The PDK used here is IHP SG13G2 with a modified .lib file: the timing, capacitance and power values were changed, while the .lef, .gds and wire RC files are unchanged. All results below are for the modified .lib, and differ from what the original PDK gives.

<file path="src/rtl/dx_operand_stage.sv">
// D/X pipeline register feeding the ALU: latches the decoded insn, resolves both
// operands through an X > M > W > regfile bypass, and raises load-use / hold stalls.
module dx_operand_stage #(
    parameter int REG_SIZE      = 8,
    parameter int INSN_OPC_SIZE = 4,
    parameter int REG_ADDR_SIZE = 4,
    parameter int CNT_SIZE      = 16
) (
    input  logic                     clk,
    input  logic                     reset,
    input  logic                     D_valid,
    input  logic [INSN_OPC_SIZE-1:0] D_insn_opc,
    input  logic [REG_ADDR_SIZE-1:0] D_src_0_addr,
    input  logic [REG_ADDR_SIZE-1:0] D_src_1_addr,
    input  logic                     D_src_0_used,
    input  logic                     D_src_1_used,
    input  logic [REG_SIZE-1:0]      D_src_0_rf,
    input  logic [REG_SIZE-1:0]      D_src_1_rf,
    input  logic [REG_ADDR_SIZE-1:0] D_dst_addr,
    input  logic                     D_wb_en,
    input  logic                     D_is_ld,
    input  logic [REG_SIZE-1:0]      X_result_ALU,
    input  logic                     XM_valid,
    input  logic                     XM_wb_en,
    input  logic [REG_ADDR_SIZE-1:0] XM_dst_addr,
    input  logic [REG_SIZE-1:0]      XM_result,
    input  logic                     MW_valid,
    input  logic                     MW_wb_en,
    input  logic [REG_ADDR_SIZE-1:0] MW_dst_addr,
    input  logic [REG_SIZE-1:0]      MW_result,
    input  logic                     X_flush,
    input  logic                     X_hold,
    output logic                     DX_valid,
    output logic [INSN_OPC_SIZE-1:0] DX_insn_opc,
    output logic [REG_SIZE-1:0]      src_0_data_ALU,
    output logic [REG_SIZE-1:0]      src_1_data_ALU,
    output logic [REG_ADDR_SIZE-1:0] DX_dst_addr,
    output logic                     DX_wb_en,
    output logic                     DX_is_ld,
    output logic                     D_stall,
    output logic [CNT_SIZE-1:0]      stall_cnt
);

    logic [1:0][REG_ADDR_SIZE-1:0] src_addr;
    logic [1:0][REG_SIZE-1:0]      src_rf;
    logic [1:0][REG_SIZE-1:0]      src_fwd;
    logic                          x_fwd_ok;
    logic                          load_use;

    assign src_addr = {D_src_1_addr, D_src_0_addr};
    assign src_rf   = {D_src_1_rf, D_src_0_rf};

    // A load in DX has no result yet, so it must not bypass from the ALU output.
    assign x_fwd_ok = DX_valid & DX_wb_en & ~DX_is_ld;

    for (genvar i = 0; i < 2; i++) begin : g_fwd
        always_comb begin
            src_fwd[i] = src_rf[i];
            if (x_fwd_ok && DX_dst_addr == src_addr[i])
                src_fwd[i] = X_result_ALU;
            else if (XM_valid && XM_wb_en && XM_dst_addr == src_addr[i])
                src_fwd[i] = XM_result;
            else if (MW_valid && MW_wb_en && MW_dst_addr == src_addr[i])
                src_fwd[i] = MW_result;
        end
    end

    assign load_use = D_valid & DX_valid & DX_is_ld & DX_wb_en &
                      ((D_src_0_used & (DX_dst_addr == D_src_0_addr)) |
                       (D_src_1_used & (DX_dst_addr == D_src_1_addr)));

    assign D_stall = ~reset & ~X_flush & (X_hold | load_use);

    always_ff @(posedge clk or posedge reset) begin
        if (reset) begin
            DX_valid       <= 1'b0;
            DX_insn_opc    <= '0;
            src_0_data_ALU <= '0;
            src_1_data_ALU <= '0;
            DX_dst_addr    <= '0;
            DX_wb_en       <= 1'b0;
            DX_is_ld       <= 1'b0;
        end else if (X_flush) begin
            DX_valid <= 1'b0;
        end else if (X_hold) begin
            DX_valid <= DX_valid;
        end else if (load_use) begin
            DX_valid <= 1'b0;
        end else begin
            DX_valid <= D_valid;
            // Idle-to-idle cycles leave the payload untouched.
            if (D_valid || DX_valid) begin
                DX_insn_opc    <= D_insn_opc;
                src_0_data_ALU <= src_fwd[0];
                src_1_data_ALU <= src_fwd[1];
                DX_dst_addr    <= D_dst_addr;
                DX_wb_en       <= D_wb_en;
                DX_is_ld       <= D_is_ld;
            end
        end
    end

    always_ff @(posedge clk or posedge reset) begin
        if (reset)
            stall_cnt <= '0;
        else if (D_stall && !(&stall_cnt))
            stall_cnt <= stall_cnt + {{(CNT_SIZE-1){1'b0}}, 1'b1};
    end

endmodule

</file>
<file path="config.mk">
export PLATFORM = ihp-sg13g2
export DESIGN_NAME = dx_operand_stage
export DESIGN_NICKNAME = d
export VERILOG_FILES = /design/src/rtl/dx_operand_stage.sv
export SDC_FILE = /design/constraint.sdc
export NUM_CORES = 1
export LEC_CHECK = 0
export CORE_MARGIN = 20
export CORE_UTILIZATION = 49
export CTS_CLUSTER_DIAMETER = 100
export CTS_CLUSTER_SIZE = 4
export DETAILED_ROUTE_END_ITERATION = 8
export DONT_BUFFER_PORTS = 1
export GPL_ROUTABILITY_DRIVEN = 1
export LIB_FILES = /design/modified/sg13g2_stdcell_typ_1p20V_25C.lib
export MAX_ROUTING_LAYER = Metal4
export PLACE_DENSITY = 0.71
export RECOVER_POWER = 50
export SLEW_MARGIN = 20
export SYNTH_ARGS = -nofsm -noshare
export SYNTH_HDL_FRONTEND = slang
export SYNTH_SLANG_ARGS = --single-unit
</file>
<file path="constraint.sdc">
create_clock -name clk -period 2.3 [get_ports clk]
set_clock_uncertainty 0.1 [all_clocks]
set_input_delay 0.23 -clock clk [delete_from_list [all_inputs] [get_ports clk]]
set_output_delay 0.23 -clock clk [all_outputs]
set_load 0.05 [all_outputs]
</file>
<file path="ihp-sg13g2_excerpts/config.mk">
# Some lines of ihp-sg13g2/config.mk
# The design's config.mk overrides what is set with ?=.
export DONT_USE_CELLS += \
sg13g2_lgcp_1 \
sg13g2_sighold \
sg13g2_slgcp_1 \
sg13g2_dfrbp_2
export MIN_ROUTING_LAYER    ?= Metal2
export MAX_ROUTING_LAYER    ?= Metal5
</file>
<file path="ihp-sg13g2_excerpts/tech.lef">
# Some lines of ihp-sg13g2/lef/sg13g2_tech.lef
LAYER Metal1
  TYPE ROUTING ;
  DIRECTION HORIZONTAL ;
  PITCH 0.42 ;
  WIDTH 0.16 ;
END Metal1
LAYER Metal2
  TYPE ROUTING ;
  DIRECTION VERTICAL ;
  PITCH 0.48 ;
  WIDTH 0.20 ;
END Metal2
LAYER Metal3
  TYPE ROUTING ;
  DIRECTION HORIZONTAL ;
  PITCH 0.42 ;
  WIDTH 0.20 ;
END Metal3
LAYER Metal4
  TYPE ROUTING ;
  DIRECTION VERTICAL ;
  PITCH 0.48 ;
  WIDTH 0.20 ;
END Metal4
LAYER Metal5
  TYPE ROUTING ;
  DIRECTION HORIZONTAL ;
  PITCH 0.42 ;
  WIDTH 0.20 ;
END Metal5
# Some lines of ihp-sg13g2/lef/sg13g2_stdcell.lef
SITE CoreSite
  CLASS CORE ;
  SIZE 0.48 BY 3.78 ;
END CoreSite
</file>
<file path="ihp-sg13g2_excerpts/setRC.tcl">
# Some lines of ihp-sg13g2/setRC.tcl
# Resistance in kohm and capacitance in pF, per um of wire. Final timing uses extracted values instead.
set_layer_rc -layer Metal2 -resistance 2.53519E-03 -capacitance 1.69121E-04
set_layer_rc -layer Metal3 -resistance 1.54329E-03 -capacitance 1.82832E-04
set_layer_rc -layer Metal4 -resistance 6.31424E-04 -capacitance 1.66454E-04
set_layer_rc -layer Metal5 -resistance 6.84051E-04 -capacitance 8.57431E-05
set_wire_rc -signal -resistance 2.07259E-03 -capacitance 1.73072E-04
set_wire_rc -clock -resistance 2.48603E-03 -capacitance 1.44812E-04
</file>
<file path="ihp-sg13g2_excerpts/modified/cells.lib">
/* modified .lib: these are not the original PDK's values */
/* Excerpt of the modified library that the flow read. It holds, for a selection of cell families,
   the type with the most total area after synthesis of run 1. It also covers part of the worst
   setup path after synthesis of run 1. Delay tables are given for some arcs of that path, cut to
   the rows and columns near its slews and loads. Where several tables fit an arc's edges, the
   slowest sets its delay; tables that set no delay on this path are left out. The other tables are
   samples, cut to their first index points. Other cells, attributes and tables are omitted. */
/* /design/modified/sg13g2_stdcell_typ_1p20V_25C.lib (modified) */
library (sg13g2_stdcell_typ_1p20V_25C) {
  delay_model : table_lookup;
  capacitive_load_unit (1,pf);
  leakage_power_unit : "1pW";
  time_unit : "1ns";
  voltage_unit : "1V";
  nom_voltage : 1.2;
  power_lut_template (POWER_7x7ds1) {
    variable_1 : input_transition_time;
    variable_2 : total_output_net_capacitance;
  }
  lu_table_template (TIMING_DELAY_7x7ds1) {
    variable_1 : input_net_transition;
    variable_2 : total_output_net_capacitance;
  }
  power_lut_template (passive_POWER_7x1ds1) {
    variable_1 : input_transition_time;
  }
  cell (sg13g2_a21oi_1) {
    area : 9.072;
    cell_leakage_power : 137.372;
    pin (Y) {
      direction : "output";
      function : "!((A1*A2)+B1)";
      max_capacitance : 0.3;
      internal_power () {
        related_pin : "B1";
        rise_power (POWER_7x7ds1) {
          index_1 ("0.0186, 0.0966");
          index_2 ("0.001, 0.0234, 0.039");
          values ( \
            "0.00180792, 0.00216864, 0.00213536", \
            "0.00176, 0.00196801, 0.00200673" \
          );
        }
      }
    }
    pin (A1) {
      direction : "input";
      capacitance : 0.00271253;
    }
    pin (A2) {
      direction : "input";
      capacitance : 0.00274454;
    }
    pin (B1) {
      direction : "input";
      capacitance : 0.00259046;
    }
  }
  cell (sg13g2_a221oi_1) {
    area : 14.5152;
    pin (Y) {
      direction : "output";
      function : "!((A1*A2)+(B1*B2)+C1)";
      max_capacitance : 0.3;
      timing () {
        related_pin : "A1";
        timing_sense : negative_unate;
        timing_type : combinational;
        when : "(A2 * !B1 * !B2 * !C1)";
        cell_fall (TIMING_DELAY_7x7ds1) {
          index_1 ("0.0966, 0.174, 0.3294");
          index_2 ("0.001, 0.0234");
          values ( \
            "0.0577043, 0.127725", \
            "0.0737345, 0.153134", \
            "0.0972272, 0.194385" \
          );
        }
      }
    }
    pin (A1) {
      direction : "input";
      capacitance : 0.0026699;
    }
    pin (A2) {
      direction : "input";
      capacitance : 0.00270222;
    }
    pin (B1) {
      direction : "input";
      capacitance : 0.00263208;
    }
    pin (B2) {
      direction : "input";
      capacitance : 0.00271853;
    }
    pin (C1) {
      direction : "input";
      capacitance : 0.00257031;
    }
  }
  cell (sg13g2_and4_1) {
    area : 14.5152;
    cell_leakage_power : 129.123;
    pin (X) {
      direction : "output";
      function : "(A*B*C*D)";
      max_capacitance : 0.3;
      timing () {
        related_pin : "A";
        timing_sense : positive_unate;
        timing_type : combinational;
        cell_rise (TIMING_DELAY_7x7ds1) {
          index_1 ("0.0186, 0.0966, 0.174");
          index_2 ("0.001, 0.0234, 0.039");
          values ( \
            "0.0682698, 0.11799, 0.145331", \
            "0.086316, 0.136448, 0.16374", \
            "0.101055, 0.151737, 0.179211" \
          );
        }
      }
    }
    pin (A) {
      direction : "input";
      capacitance : 0.00227498;
    }
    pin (B) {
      direction : "input";
      capacitance : 0.00239596;
    }
    pin (C) {
      direction : "input";
      capacitance : 0.00239154;
    }
    pin (D) {
      direction : "input";
      capacitance : 0.00239918;
    }
  }
  cell (sg13g2_buf_1) {
    area : 7.2576;
    cell_leakage_power : 75.0156;
    pin (X) {
      direction : "output";
      function : "A";
      max_capacitance : 0.3;
    }
    pin (A) {
      direction : "input";
      capacitance : 0.00183335;
    }
  }
  cell (sg13g2_buf_8) {
    area : 23.5872;
    pin (X) {
      direction : "output";
      function : "A";
      max_capacitance : 2.4;
      timing () {
        related_pin : "A";
        timing_sense : positive_unate;
        timing_type : combinational;
        cell_rise (TIMING_DELAY_7x7ds1) {
          index_1 ("0.0186, 0.0966");
          index_2 ("0.001, 0.1872");
          values ( \
            "0.0284939, 0.0656426", \
            "0.047776, 0.0855245" \
          );
        }
      }
    }
    pin (A) {
      direction : "input";
      capacitance : 0.00693828;
    }
  }
  cell (sg13g2_dfrbpq_1) {
    area : 48.9888;
    cell_leakage_power : 393.097;
    pin (Q) {
      direction : "output";
      function : "IQ";
      max_capacitance : 0.3;
      timing () {
        related_pin : "CLK";
        timing_sense : non_unate;
        timing_type : rising_edge;
        cell_rise (TIMING_DELAY_7x7ds1) {
          index_1 ("0.0186, 0.0966");
          index_2 ("0.001, 0.0234");
          values ( \
            "0.0890978, 0.126287", \
            "0.110513, 0.14803" \
          );
        }
      }
    }
    pin (CLK) {
      direction : "input";
      capacitance : 0.00221574;
      internal_power () {
        rise_power (passive_POWER_7x1ds1) {
          index_1 ("0.0186, 0.0966");
          values ( \
            "0.0133666, 0.0128992" \
          );
        }
      }
    }
    pin (D) {
      direction : "input";
      capacitance : 0.0011357;
    }
    pin (RESET_B) {
      direction : "input";
      capacitance : 0.00406933;
    }
    ff (IQ,IQN) {
      clear : "RESET_B'";
      clocked_on : "CLK";
      next_state : "D";
    }
  }
  cell (sg13g2_inv_1) {
    area : 5.4432;
    cell_leakage_power : 62.3732;
    pin (Y) {
      direction : "output";
      function : "!(A)";
      max_capacitance : 0.3;
    }
    pin (A) {
      direction : "input";
      capacitance : 0.00240866;
    }
  }
  cell (sg13g2_inv_4) {
    area : 10.8864;
    pin (Y) {
      direction : "output";
      function : "!(A)";
      max_capacitance : 1.2;
      timing () {
        related_pin : "A";
        timing_sense : negative_unate;
        timing_type : combinational;
        cell_rise (TIMING_DELAY_7x7ds1) {
          index_1 ("0.0186, 0.0966");
          index_2 ("0.001, 0.0936, 0.156");
          values ( \
            "0.0140364, 0.0709041, 0.107365", \
            "0.0260954, 0.106532, 0.144404" \
          );
        }
      }
    }
    pin (A) {
      direction : "input";
      capacitance : 0.00942572;
    }
  }
  cell (sg13g2_mux2_1) {
    area : 18.144;
    cell_leakage_power : 160.12;
    pin (X) {
      direction : "output";
      function : "(!S*A0)+(S*A1)";
      max_capacitance : 0.3;
      timing () {
        related_pin : "A0";
        timing_sense : positive_unate;
        timing_type : combinational;
        cell_rise (TIMING_DELAY_7x7ds1) {
          index_1 ("0.0186, 0.0966, 0.174");
          index_2 ("0.001, 0.0234");
          values ( \
            "0.0443246, 0.0839456", \
            "0.0642493, 0.104057", \
            "0.0778078, 0.118117" \
          );
        }
      }
      internal_power () {
        related_pin : "S";
        rise_power (POWER_7x7ds1) {
          index_1 ("0.0186, 0.0966");
          index_2 ("0.001, 0.0234");
          values ( \
            "0.0103475, 0.0107814", \
            "0.0102434, 0.0106553" \
          );
        }
      }
    }
    pin (A0) {
      direction : "input";
      capacitance : 0.00233566;
    }
    pin (A1) {
      direction : "input";
      capacitance : 0.00242307;
    }
    pin (S) {
      direction : "input";
      capacitance : 0.00424226;
    }
  }
  cell (sg13g2_nand2b_2) {
    area : 14.5152;
    pin (Y) {
      direction : "output";
      function : "!(!A_N*B)";
      max_capacitance : 0.6;
      timing () {
        related_pin : "A_N";
        timing_sense : positive_unate;
        timing_type : combinational;
        cell_fall (TIMING_DELAY_7x7ds1) {
          index_1 ("0.0186, 0.0966");
          index_2 ("0.001, 0.0468");
          values ( \
            "0.0665287, 0.148704", \
            "0.0966857, 0.179038" \
          );
        }
      }
    }
    pin (A_N) {
      direction : "input";
      capacitance : 0.00215569;
    }
    pin (B) {
      direction : "input";
      capacitance : 0.00550335;
    }
  }
  cell (sg13g2_nand3_1) {
    area : 9.072;
    cell_leakage_power : 74.9789;
    pin (Y) {
      direction : "output";
      function : "!(A*B*C)";
      max_capacitance : 0.3;
    }
    pin (A) {
      direction : "input";
      capacitance : 0.00282217;
    }
    pin (B) {
      direction : "input";
      capacitance : 0.0029493;
    }
    pin (C) {
      direction : "input";
      capacitance : 0.00291959;
    }
  }
  cell (sg13g2_nor3_2) {
    area : 16.3296;
    cell_leakage_power : 198.71;
    pin (Y) {
      direction : "output";
      function : "!(A+B+C)";
      max_capacitance : 0.6;
    }
    pin (A) {
      direction : "input";
      capacitance : 0.00570209;
    }
    pin (B) {
      direction : "input";
      capacitance : 0.00569428;
    }
    pin (C) {
      direction : "input";
      capacitance : 0.00551613;
    }
  }
  cell (sg13g2_nor4_2) {
    area : 21.7728;
    pin (Y) {
      direction : "output";
      function : "!(A+B+C+D)";
      max_capacitance : 0.6;
      timing () {
        related_pin : "A";
        timing_sense : negative_unate;
        timing_type : combinational;
        cell_rise (TIMING_DELAY_7x7ds1) {
          index_1 ("0.0186, 0.0966");
          index_2 ("0.001, 0.0468, 0.078");
          values ( \
            "0.101196, 0.351364, 0.51915", \
            "0.124361, 0.375029, 0.543417" \
          );
        }
      }
    }
    pin (A) {
      direction : "input";
      capacitance : 0.00570129;
    }
    pin (B) {
      direction : "input";
      capacitance : 0.00565999;
    }
    pin (C) {
      direction : "input";
      capacitance : 0.00561534;
    }
    pin (D) {
      direction : "input";
      capacitance : 0.00547863;
    }
  }
  cell (sg13g2_o21ai_1) {
    area : 9.072;
    cell_leakage_power : 107.644;
    pin (Y) {
      direction : "output";
      function : "!((A1+A2)*B1)";
      max_capacitance : 0.3;
      timing () {
        related_pin : "A1";
        timing_sense : negative_unate;
        timing_type : combinational;
        cell_rise (TIMING_DELAY_7x7ds1) {
          index_1 ("0.0186, 0.0966, 0.174");
          index_2 ("0.001, 0.0234, 0.039");
          values ( \
            "0.0588205, 0.196792, 0.291266", \
            "0.0839065, 0.225308, 0.320031", \
            "0.100218, 0.249713, 0.344783" \
          );
        }
      }
    }
    pin (A1) {
      direction : "input";
      capacitance : 0.0032704;
    }
    pin (A2) {
      direction : "input";
      capacitance : 0.00324038;
    }
    pin (B1) {
      direction : "input";
      capacitance : 0.00311334;
    }
  }
  cell (sg13g2_or2_1) {
    area : 9.072;
    cell_leakage_power : 90.767;
    pin (X) {
      direction : "output";
      function : "(A+B)";
      max_capacitance : 0.3;
      timing () {
        related_pin : "A";
        timing_sense : positive_unate;
        timing_type : combinational;
        cell_rise (TIMING_DELAY_7x7ds1) {
          index_1 ("0.0186, 0.0966");
          index_2 ("0.001, 0.0234");
          values ( \
            "0.042275, 0.0917557", \
            "0.0701478, 0.120021" \
          );
        }
      }
    }
    pin (A) {
      direction : "input";
      capacitance : 0.0021725;
    }
    pin (B) {
      direction : "input";
      capacitance : 0.00202147;
    }
  }
  cell (sg13g2_xor2_1) {
    area : 14.5152;
    cell_leakage_power : 107.194;
    pin (X) {
      direction : "output";
      function : "(A^B)";
      max_capacitance : 0.3;
      timing () {
        related_pin : "B";
        timing_sense : positive_unate;
        timing_type : combinational;
        when : "!A";
        cell_fall (TIMING_DELAY_7x7ds1) {
          index_1 ("0.0186, 0.0966");
          index_2 ("0.001, 0.0234");
          values ( \
            "0.0461498, 0.0808693", \
            "0.0639415, 0.0994844" \
          );
        }
      }
    }
    pin (A) {
      direction : "input";
      capacitance : 0.00499838;
    }
    pin (B) {
      direction : "input";
      capacitance : 0.00446798;
    }
  }
}
</file>
The following results are with the modified .lib, not the original.
## Use of the excerpt's cells after synthesis of run 1

Instances and area:

| library cell | number | area of all instances (um2) |
|---|---|---|
| dfrbpq_1 | 43 | 2106.5 |
| mux2_1 | 28 | 508.0 |
| a21oi_1 | 33 | 299.4 |
| xor2_1 | 20 | 290.3 |
| inv_1 | 27 | 147.0 |
| o21ai_1 | 16 | 145.2 |
| and4_1 | 7 | 101.6 |
| buf_1 | 13 | 94.3 |
| nand3_1 | 10 | 90.7 |
| nor3_2 | 3 | 49.0 |
| nor4_2 | 2 | 43.5 |
| buf_8 | 1 | 23.6 |
| a221oi_1 | 1 | 14.5 |
| nand2b_2 | 1 | 14.5 |
| inv_4 | 1 | 10.9 |
| or2_1 | 1 | 9.1 |
| types not in the excerpt (13) | 66 | 726.9 |
| total | 273 | 4675.0 |

## Worst setup path after synthesis of run 1, arc by arc

No wires, ideal clock.

| start of the path | value |
|---|---|
| path kind | input to output |
| arrival at the input port | 0.2300 ns |

Arc by arc:

| library cell | arc | edges | input slew (ns) | load capacitance (pF) | arc delay (ns) |
|---|---|---|---|---|---|
| xor2_1 | B to X | fall to fall | 0.0000 | 0.0058 | 0.0492 |
| nor4_2 | A to Y | fall to rise | 0.0387 | 0.0079 | 0.1447 |
| a221oi_1 | A1 to Y | rise to fall | 0.1174 | 0.0071 | 0.0817 |
| nand2b_2 | A_N to Y | fall to fall | 0.0674 | 0.0211 | 0.1215 |
| inv_4 | A to Y | fall to rise | 0.0650 | 0.0101 | 0.0282 |
| buf_8 | A to X | rise to rise | 0.0221 | 0.0763 | 0.0444 |

| at the end point | value |
|---|---|
| arrival time | 0.6997 ns |
| required time | 1.9700 ns |
| setup slack | 1.2703 ns |

The following results are with the modified .lib, not the original.
==> reports/metrics.cfg, run 1 <==
[min_path]
hold_class = in2reg

[sta]
final.setup.tns_ns = 0
drv_fanout = 0
fin_crit_sh_pct = 54.7
drv_slew = 0
setup_viol = 0
worstMarginPinSlew_ns = 0.305
rsz0062_at_grt = no
max_freq_ghz = 0.795
slew_headroom_pct = 87.9
finalHoldViolations = 0
finalCriticalPeriod_ns = 1.26

[setup_path]
path_class = reg2reg
crit_top_cell = buf_1
worstPathCellList = xor2_1 -> nor4_2 -> a221oi_1 -> nand3b_1 -> buf_1 -> buf_1 -> buf_1 -> a21oi_1 -> a22oi_1
slowest_delay_ns = 0.29
path_max_fanout = 8
arrival_ns = 1.19
cp-end-kind = register
cpMaxStageDelayCell = nand3b_1
startpoint_type = register
cp.required_ns = 2.23

[cts]
clock_path_buffers = 2
path_clk_slew_ns = 0.02
cts_root_buf = buf_4
clock_latency_ns = 0.10
cts_tree = done
htree_levels = 3
cts_resized = 0
cts_buffers = 9
cts_setup_buffers = 0
postCtsHoldBufs = 0
cts_sinks = 43

[grt]
grt_use_total_pct = 10.3
grt_pass1_vias = 2093
grt_pass1_wl_um = 15200
grt.overflow.total = 0
grt_max_degree = 9
antenna_found_initial = 0

[die]
die_width_um = 138
core_um2 = 9210
die_area_um2 = 19000
rows = 25
boundaryPins = 121
die_height_um = 138
start_util_pct = 50.8
n_tap_cell = 0

[synthesis]
synth_area_leader_cell = dfrbpq_1
seq_area_frac_synth_pct = 45.1
syn_area_per_cell_um2 = 17.1
ys_ff_latch = 43
yosys.area_share.simple_pct = 12.6
yosysUniqueCellTypes = 29
syn-num-nets = 350
synth.area.top_cells = dfrbpq_1, mux2_1, a21oi_1
synth_comb_area_leader = compound AO/OA/AOI/OAI gates
synthMuxAreaShare_pct = 11.3
synth_xor_area_share_pct = 10.9
syn-instance-count = 273
syn_area_um2 = 4680
ys_warn_count = 1
yosys.area.top_type_share_pct = 45.1
synth_compound_gate_area_share_pct = 14.3

[finish]
final_cell_mix = dfrbpq_1, a21oi_1, inv_1, mux2_1, buf_1
diodes = 0
drive_above_1_share_pct = 6.12
fin_cells = 294
layout.nets = 368
synthToLayoutAreaGrowth_pct = 4.11
final_common_cell = dfrbpq_1
fillers = 524

[detailed_routing]
drt-wirelength-per-cell_um = 34.8
postRouteAntennaNets = 0
dr.pass1.iters = 4
first_iter_violations = 125
drc = 0
vias_per_cell = 6.84
vias = 2011
wl_um = 10200

[place]
place.gp.congestion = 0.765
portBuffers = 0
dp_hpwl_um = 8640
dp.cells = 280

[job]
max-cap-violations = 0

[power]
cellPowerDensity_nw_per_um2 = 447
ir_drop_mv = 4.03
p_leak_nw = 175

[status]
outcome = finished, final reports clean

[state kept, by name, summed over array words and instances, names as in the netlist]
name            cells
stall_cnt          16
src_0_data_ALU      8
src_1_data_ALU      8
DX_dst_addr         4
DX_insn_opc         4
DX_is_ld            1
DX_valid            1
DX_wb_en            1
[kinds of logic (layout without fill, tap and decap cells)]
family,Yosys count,count (layout)
DFF,43,43
buffers and inverters,42,63
muxes,29,29
and+or+nand+nor,55,55
xor gates and xnor gates,35,35
AOI/OAI and AO/OA,69,69
[area by class of cell]
cell class / count / area, µm² / share of cell area (%)
multi-input combinational: 188 / 2290 / 47.1
sequential: 43 / 2110 / 43.3
clock inverter: 5 / 27.2 / 0.559
inverter: 28 / 158 / 3.24
timing repair buffer: 21 / 152 / 3.13
clock buffer: 9 / 131 / 2.68
[critical path: cells and delay by family (launching register included)]
kind | cells | cell delay, ns
buffers and inverters | 3 | 0.24
XOR/XNOR | 1 | 0.10
AO/OA/AOI/OAI | 3 | 0.21
AND/OR/NAND/NOR | 2 | 0.34
flip-flops | 1 | 0.20
[stage by stage]
step | hold WS [ns] | util [%] | cell area (µm²) | power, mW | setup WS, ns
finish | 0.0693 | 52.9 | 4870 | 2.18 | 1.04
global route | 0.0606 | 52.9 | 4870 | 2.25 | 0.926
CTS | 0.0641 | 52.9 | 4870 | 2.19 | 1.02
detailed placement | 0.136 | 51.2 | 4710 | 1.88 | 1.02
global placement | 0.131 | 51.2 | 4710 | 1.88 | 1.05
floorplan | 0.120 | - | 4680 | 1.82 | 1.27
[routing by layer]
| layer | wire, µm | part of all wire [%] | up-vias | track usage [%] |
|---|---|---|---|---|
| Metal1 | - | - | 1031 | - |
| Metal2 | 5240 | 51 | 931 | 18.4 |
| Metal3 | 4770 | 47 | 49 | 11.8 |
| Metal5 | 0 | 0 | - | - |
| Metal4 | 234 | 2.3 | 0 | 0.221 |
[cells in the mapped netlist, drive strengths merged]
master  count
dfrbpq     43
a21oi      33
mux2       29
inv        28
xor2       20
a22oi      18
o21ai      16
xnor2      15
buf        14
nand3      10
and4        8
nor3        7
and2        6
nand2       6
nor2        5
nand4       3
nor2b       3
nand2b      2
nand3b      2
nor4        2
a21o        1
a221oi      1
or2         1
[worst paths after layout]
kind                                     endpoint  slack [ns]  cells after the start            from
worst max register to register  src_1_data_ALU[5]        1.04                      9  DX_dst_addr[1]
worst max-delay path            src_1_data_ALU[5]        1.04                      9  DX_dst_addr[1]
worst min register to register      stall_cnt[10]        0.13                      1   stall_cnt[10]
min in group asynchronous            stall_cnt[7]        0.17                      1           reset
worst min-delay path                     DX_valid        0.07                      1         X_flush
max in group asynchronous          DX_dst_addr[0]        1.64                      4           reset
[report_power, final]
part | internal [mW] | switching [mW]
Clock | 0.157 | 0.146
Sequential | 1.40 | 0.291
Combinational | 0.102 | 0.0750
Total | 1.66 | 0.512
Note: power is estimated with default switching activity, not from simulation.
==> inputs of run 2 (changes only) <==
--- a/config.mk
+++ b/config.mk
@@ -5,6 +5,7 @@
 export SDC_FILE = /design/constraint.sdc
 export NUM_CORES = 1
 export LEC_CHECK = 0
+export ABC_AREA = 1
 export CORE_MARGIN = 20
 export CORE_UTILIZATION = 49
 export CTS_CLUSTER_DIAMETER = 100
==> constraint.sdc (replaced) <==
create_clock -name clk -period 1.2 [get_ports clk]
set_clock_uncertainty 0.1 [all_clocks]
set_input_delay 0.12 -clock clk [delete_from_list [all_inputs] [get_ports clk]]
set_output_delay 0.12 -clock clk [all_outputs]
set_load 0.05 [all_outputs]
The following results are with the modified .lib, not the original.
==> reports/metrics.cfg, run 2 <==
[status]
outcome = finished, final reports clean

[synthesis]
synth_area_leader_cell = dfrbpq_1
synth.area.top_cells = dfrbpq_1, a21oi_1, nor2_1
yosys.area.top_type_share_pct = 43.3  ; -1.8 points
syn-instance-count = 345  ; +26%
seq_area_frac_synth_pct = 43.3  ; -1.8 points
postSynth.topFlopCell = dfrbpq_1
syn-num-nets = 422  ; +21%
synth_compound_gate_area_share_pct = 13.9  ; -0.36 points
synthMuxAreaShare_pct = 3.36  ; -7.9 points
synth_commonest_cells = a21oi_1, nor2_1, dfrbpq_1, inv_1, nand2_1
synth_comb_area_leader = simple AND/OR/NAND/NOR gates
syn_area_um2 = 4860  ; +4.0%
yosysUniqueCellTypes = 23  ; -21%
synth_xor_area_share_pct = 9.55  ; -1.3 points
synth.most_common_cell = a21oi_1
syn_area_per_cell_um2 = 14.1  ; -18%
ys_ff_latch = 43  ; unchanged
ys_warn_count = 1  ; unchanged
yosys.area_share.simple_pct = 23.6  ; +11 points

[power]
internal-power_mw = 3.28  ; +97%
p_leak_nw = 168  ; -4.0%
cellPowerDensity_nw_per_um2 = 783  ; +75%
ir_drop_mv = 5.39  ; +34%
p_switching_mw = 1.02  ; +99%
switching_share_pct = 23.7  ; +0.19 points
sequentialPowerShare_pct = 70.7  ; -7.2 points
combPwrFrac_pct = 15.6  ; +7.4 points
clkPwrFrac_pct = 13.6  ; -0.4 points

[finish]
top_register = stall_cnt
final_cell_area_um2 = 5490  ; +13%
largest_reg_flops = 16  ; unchanged
reg_top3 = stall_cnt x16, src_0_data_ALU x8, src_1_data_ALU x8
fillers = 513  ; -2.1%
final_cell_mix = a21oi_1, nor2_1, buf_1, dfrbpq_1, inv_1
synthToLayoutAreaGrowth_pct = 12.8
drive_above_1_share_pct = 5.16  ; -0.96 points
multiInputGateArea_um2 = 2450  ; +7.0%
fin_cells = 407  ; +38%
layout.nets = 481  ; +31%
diodes = 0  ; unchanged
final_common_cell = a21oi_1
seq_area_um2 = 2110  ; +0.26%

[detailed_routing]
first_iter_violations = 132  ; +5.6%
wl_metal4_um = 286  ; +22%
drc = 0  ; unchanged
route.metal3.wl_um = 4910  ; +3.0%
drt-wirelength-per-cell_um = 27.4  ; -21%
vias = 2377  ; +18%
dr.pass1.iters = 4  ; unchanged
postRouteAntennaNets = 0  ; unchanged
wl_um = 11100  ; +8.9%
wl_metal2_um = 5950  ; +14%
vias_per_cell = 5.84  ; -15%

[place]
portBuffers = 0  ; unchanged
dp.cells = 380  ; +36%
placed_area_um2 = 5130  ; +8.8%
dp_hpwl_um = 9360  ; +8.2%
place.gp.congestion = 0.766  ; +0.16%

[grt]
grt_pass1_vias = 2394  ; +14%
grt_pass1_wl_um = 16900  ; +11%
antenna_found_initial = 0  ; unchanged
grt_max_degree = 9  ; unchanged
grt_use_total_pct = 11.0  ; +0.70 points
grt.overflow.total = 0  ; unchanged

[setup_path]
path_class = reg2reg
cp-end-kind = register
arrival_ns = 1.02  ; -0.17 ns
startpoint_type = register
cp.required_ns = 1.13  ; -1.10 ns
path_max_fanout = 8  ; unchanged

[die]
core_um2 = 9390  ; +2.0%
boundaryPins = 121  ; unchanged
n_tap_cell = 0  ; unchanged
start_util_pct = 51.8  ; +1.0 points
die_height_um = 140  ; +1.4%
die_width_um = 140  ; +1.4%
rows = 25  ; unchanged
die_area_um2 = 19500  ; +2.9%

[sta]
finalHoldViolations = 0  ; unchanged
finalCriticalPeriod_ns = 1.09  ; -0.170 ns
fin_hold_ws_ns = 0.0380  ; -0.0313 ns
slew_headroom_pct = 90.8  ; +3.0 points
worstMarginPinSlew_ns = 0.230  ; -0.0750 ns
drv_fanout = 0  ; unchanged
fin_crit_sh_pct = 90.6  ; +36 points
setup_viol = 0  ; unchanged
drv_slew = 0  ; unchanged
rsz0062_at_grt = no
final.setup.tns_ns = 0  ; unchanged
max_freq_ghz = 0.919  ; +16%

[cts]
path_clk_slew_ns = 0.02  ; about the same
cts_sinks = 43  ; unchanged
cts_root_buf = buf_4
cts_buffers = 9  ; unchanged
htree_levels = 3  ; unchanged
clock_latency_ns = 0.10  ; about the same
clock_path_buffers = 2  ; unchanged
cts_tree = done

[job]
max-cap-violations = 0  ; unchanged

[min_path]
hold_class = in2async

## run 2: cell count changes after synthesis, moves of 15 or more
cell,before,now
nor2b_1,3,18
mux2_1,28,9
a21oi_1,33,62
a22oi_1,18,3
nor2_1,5,53
nand2_1,6,30
## run 2: kinds of logic (layout without fill, tap and decap cells)
group | after synthesis | count (layout)
AOI/OAI and AO/OA | 74 | 74
xor gates and xnor gates | 32 | 32
buffers and inverters | 49 | 111
DFF | 43 | 43
muxes | 9 | 9
and+or+nand+nor | 138 | 138
## run 2: power groups by stage
stage / Combinational [mW] / Clock, mW / Sequential [mW]
2_1_floorplan: 0.289 / 0 / 3.23
3_3_place_gp: 0.637 / 0 / 3.06
3_5_place_dp: 0.649 / 0 / 3.05
4_1_cts: 0.675 / 0.606 / 3.04
5_1_grt: 0.731 / 0.648 / 3.06
6_report: 0.671 / 0.586 / 3.04
## run 2: metrics by stage
| step | setup slack [ns] | total power [mW] | utilization [%] |
|---|---|---|---|
| after global routing | 0.00573 | 4.44 | 58.5 |
| after CTS | 0.0876 | 4.33 | 58.4 |
| after detailed placement | 0.0947 | 3.70 | 54.6 |
| final | 0.112 | 4.30 | 58.5 |
| after floorplan | 0.0195 | 3.52 | - |
| after global placement | 0.163 | 3.69 | 54.6 |
## run 2: per-layer routing
metal | vias to the layer above | GRT usage, % | part of all wire (%)
Metal5 | - | - | 0
Metal4 | 0 | 0.336 | 2.6
Metal3 | 44 | 12.4 | 44
Metal2 | 1045 | 19.9 | 53
Metal1 | 1288 | - | -
## run 2: cell type report
cell class	instances	share of cell area, %
clock buffers	9	2.38
clock inverters	5	0.496
inverters	32	3.21
multi-input cells	253	44.7
flip-flops and latches	43	38.5
repair buffers	65	10.7
## run 2: path summary, 6_finish.rpt
kind	start	to	slack (ns)	cells after the start
max	stall_cnt[2]	stall_cnt[3]	0.11	12
min	reset	DX_insn_opc[1]	0.04	1
max reg2reg	stall_cnt[2]	stall_cnt[3]	0.11	12
min reg2reg	DX_dst_addr[3]	DX_dst_addr[3]	0.10	1
max in group asynchronous	reset	src_1_data_ALU[1]	0.57	5
min in group clk	X_result_ALU[7]	src_1_data_ALU[7]	0.05	4
## run 2: critical path, cell delays in order, from the launching register on
cell      delay (ns)
dfrbpq_2        0.10
and3_1          0.08
nand4_1         0.07
buf_1           0.05
nor3_2          0.07
nand4_1         0.09
buf_2           0.05
nor3_2          0.09
nand4_1         0.11
buf_1           0.07
buf_2           0.06
and2_1          0.05
nor2_1          0.04
## run 2: timing repair
item / 4_1_cts / 5_1_grt
setup buffers: 0 / 1
endpoints found under the setup margin: 0 / 4
gates resized for setup: 0 / 1
endpoints found under the hold margin: 11 / 0
hold buffers: 12 / 0
==> inputs of run 3 (changes only) <==
==> constraint.sdc (replaced) <==
create_clock -name clk -period 1.4 [get_ports clk]
set_clock_uncertainty 0.1 [all_clocks]
set_input_delay 0.14 -clock clk [delete_from_list [all_inputs] [get_ports clk]]
set_output_delay 0.14 -clock clk [all_outputs]
set_load 0.05 [all_outputs]
The following results are with the modified .lib, not the original.
==> reports/metrics.cfg, run 3 (same netlist as run 2, synthesis figures left out) <==
[status]
outcome = finished, final reports clean

[place]
portBuffers = 0  ; unchanged
dp_hpwl_um = 9030  ; -3.5%
dp.cells = 373  ; -1.8%
place.gp.congestion = 0.753  ; -1.7%

[grt]
antenna_found_initial = 0  ; unchanged
grt_pass1_wl_um = 16000  ; -5.6%
grt_use_total_pct = 10.5  ; -0.50 points
grt_max_degree = 9  ; unchanged
grt_pass1_vias = 2320  ; -3.1%
grt.overflow.total = 0  ; unchanged

[sta]
final.setup.tns_ns = 0  ; unchanged
drv_slew = 0  ; unchanged
rsz0062_at_grt = no
max_freq_ghz = 0.835  ; -9.2%
worstMarginPinSlew_ns = 0.228  ; -0.00170 ns
finalCriticalPeriod_ns = 1.20  ; +0.110 ns
setup_viol = 0  ; unchanged
drv_fanout = 0  ; unchanged
fin_crit_sh_pct = 85.5  ; -5.1 points
finalHoldViolations = 0  ; unchanged
fin_hold_ws_ns = 0.00951  ; -0.0285 ns
slew_headroom_pct = 90.9  ; about the same

[detailed_routing]
dr.pass1.iters = 4  ; unchanged
first_iter_violations = 167  ; +27%
postRouteAntennaNets = 0  ; unchanged
drt-wirelength-per-cell_um = 27.2  ; -0.79%
drc = 0  ; unchanged
vias_per_cell = 5.83  ; -0.24%
vias = 2313  ; -2.7%
wl_um = 10800  ; -3.2%

[cts]
cts_buffers = 9  ; unchanged
clock_path_buffers = 2  ; unchanged
cts_tree = done
clock_latency_ns = 0.10  ; about the same
path_clk_slew_ns = 0.02  ; about the same
htree_levels = 3  ; unchanged
cts_root_buf = buf_4
cts_resized = 0  ; unchanged
cts_sinks = 43  ; unchanged

[finish]
reg_top3 = stall_cnt x16, src_0_data_ALU x8, src_1_data_ALU x8
drive_above_1_share_pct = 3.53  ; -1.6 points
top_register = stall_cnt
synthToLayoutAreaGrowth_pct = 10.3
largest_reg_flops = 16  ; unchanged
layout.nets = 471  ; -2.1%
fin_cells = 397  ; -2.5%
diodes = 0  ; unchanged
final_common_cell = a21oi_1
final_cell_mix = a21oi_1, nor2_1, buf_1, dfrbpq_1, inv_1

[setup_path]
path_max_fanout = 6  ; -2
cp.required_ns = 1.34  ; +0.21 ns
cp-end-kind = register
worstReg2RegEnd = stall_cnt[3]
startpoint_type = register
r2r_cells = 12  ; unchanged
r2r-start = stall_cnt[2]
path_class = reg2reg
arrival_ns = 1.13  ; +0.11 ns
r2r_slack_ns = 0.20  ; +0.09 ns

[min_path]
whs_path_depth = 1
hold_class = in2reg
whs_endpoint = DX_insn_opc[0]
min_from = D_insn_opc[0]

[power]
ir_drop_mv = 9.30  ; +72%
p_leak_nw = 170  ; +1.3%
cellPowerDensity_nw_per_um2 = 682  ; -13%

[die]
start_util_pct = 51.8  ; unchanged
die_height_um = 140  ; unchanged
die_width_um = 140  ; unchanged
die_area_um2 = 19500  ; unchanged
n_tap_cell = 0  ; unchanged
boundaryPins = 121  ; unchanged
rows = 25  ; unchanged
core_um2 = 9390  ; unchanged

[job]
max-cap-violations = 0  ; unchanged

-- run 3: area by class of cell --
type	instances	area (µm²)
repair buffers	55	475
multi-input cells	253	2450
fillers	521	4020
clock inverters	5	27.2
flip-flops and latches	43	2110
inverters	32	174
clock buffers	9	131
-- run 3: repair_timing --
| action | CTS | global route |
|---|---|---|
| setup buffers | 0 | 2 |
| endpoints found under the hold margin | 1 | 7 |
| hold buffers | 1 | 7 |
| setup endpoints to repair | 0 | 3 |
-- run 3: report_power, final --
| group | switching, mW | internal [mW] |
|---|---|---|
| Sequential | 0.284 | 2.32 |
| Clock | 0.243 | 0.258 |
| Combinational | 0.340 | 0.210 |
| Total | 0.867 | 2.79 |
-- run 3: routing by layer --
| metal | vias to the layer above | global-route usage, % | wire (µm) |
|---|---|---|---|
| Metal1 | 1264 | - | - |
| Metal2 | 1021 | 18.5 | 5780 |
| Metal3 | 28 | 12.4 | 4870 |
| Metal4 | 0 | 0 | 132 |
| Metal5 | - | - | 0 |
-- run 3: worst max-delay path, stage by stage, from the launching register on --
cell and delay [ns]:
dfrbpq_1 0.10, and3_1 0.08, nand4_1 0.13, nor3_2 0.15, nand4_1 0.09, buf_2 0.05
nor3_2 0.09, nand4_1 0.08, buf_1 0.05, buf_1 0.06, buf_1 0.05, and2_1 0.05
nor2_1 0.04
-- run 3: worst max-delay path by stage --
stage,startpoint,end,slack [ns],cells past startpoint
2_1_floorplan,reset,stall_cnt[2],0.05,8
3_3_place_gp,stall_cnt[2],stall_cnt[3],0.18,11
3_5_place_dp,stall_cnt[1],stall_cnt[3],0.14,11
4_1_cts,stall_cnt[1],stall_cnt[3],0.14,11
5_1_grt,stall_cnt[2],stall_cnt[3],0.09,12
6_report,stall_cnt[2],stall_cnt[3],0.20,12
-- run 3: metrics by stage --
step	area (µm²)	worst slack [ns]	total power [mW]	utilization (%)
2_1_floorplan	4860	0.0549	3.00	-
3_3_place_gp	5060	0.183	3.15	53.9
3_5_place_dp	5060	0.142	3.16	53.9
4_1_cts	5240	0.141	3.67	55.8
5_1_grt	5370	0.0872	3.78	57.2
6_report	5370	0.203	3.66	57.2
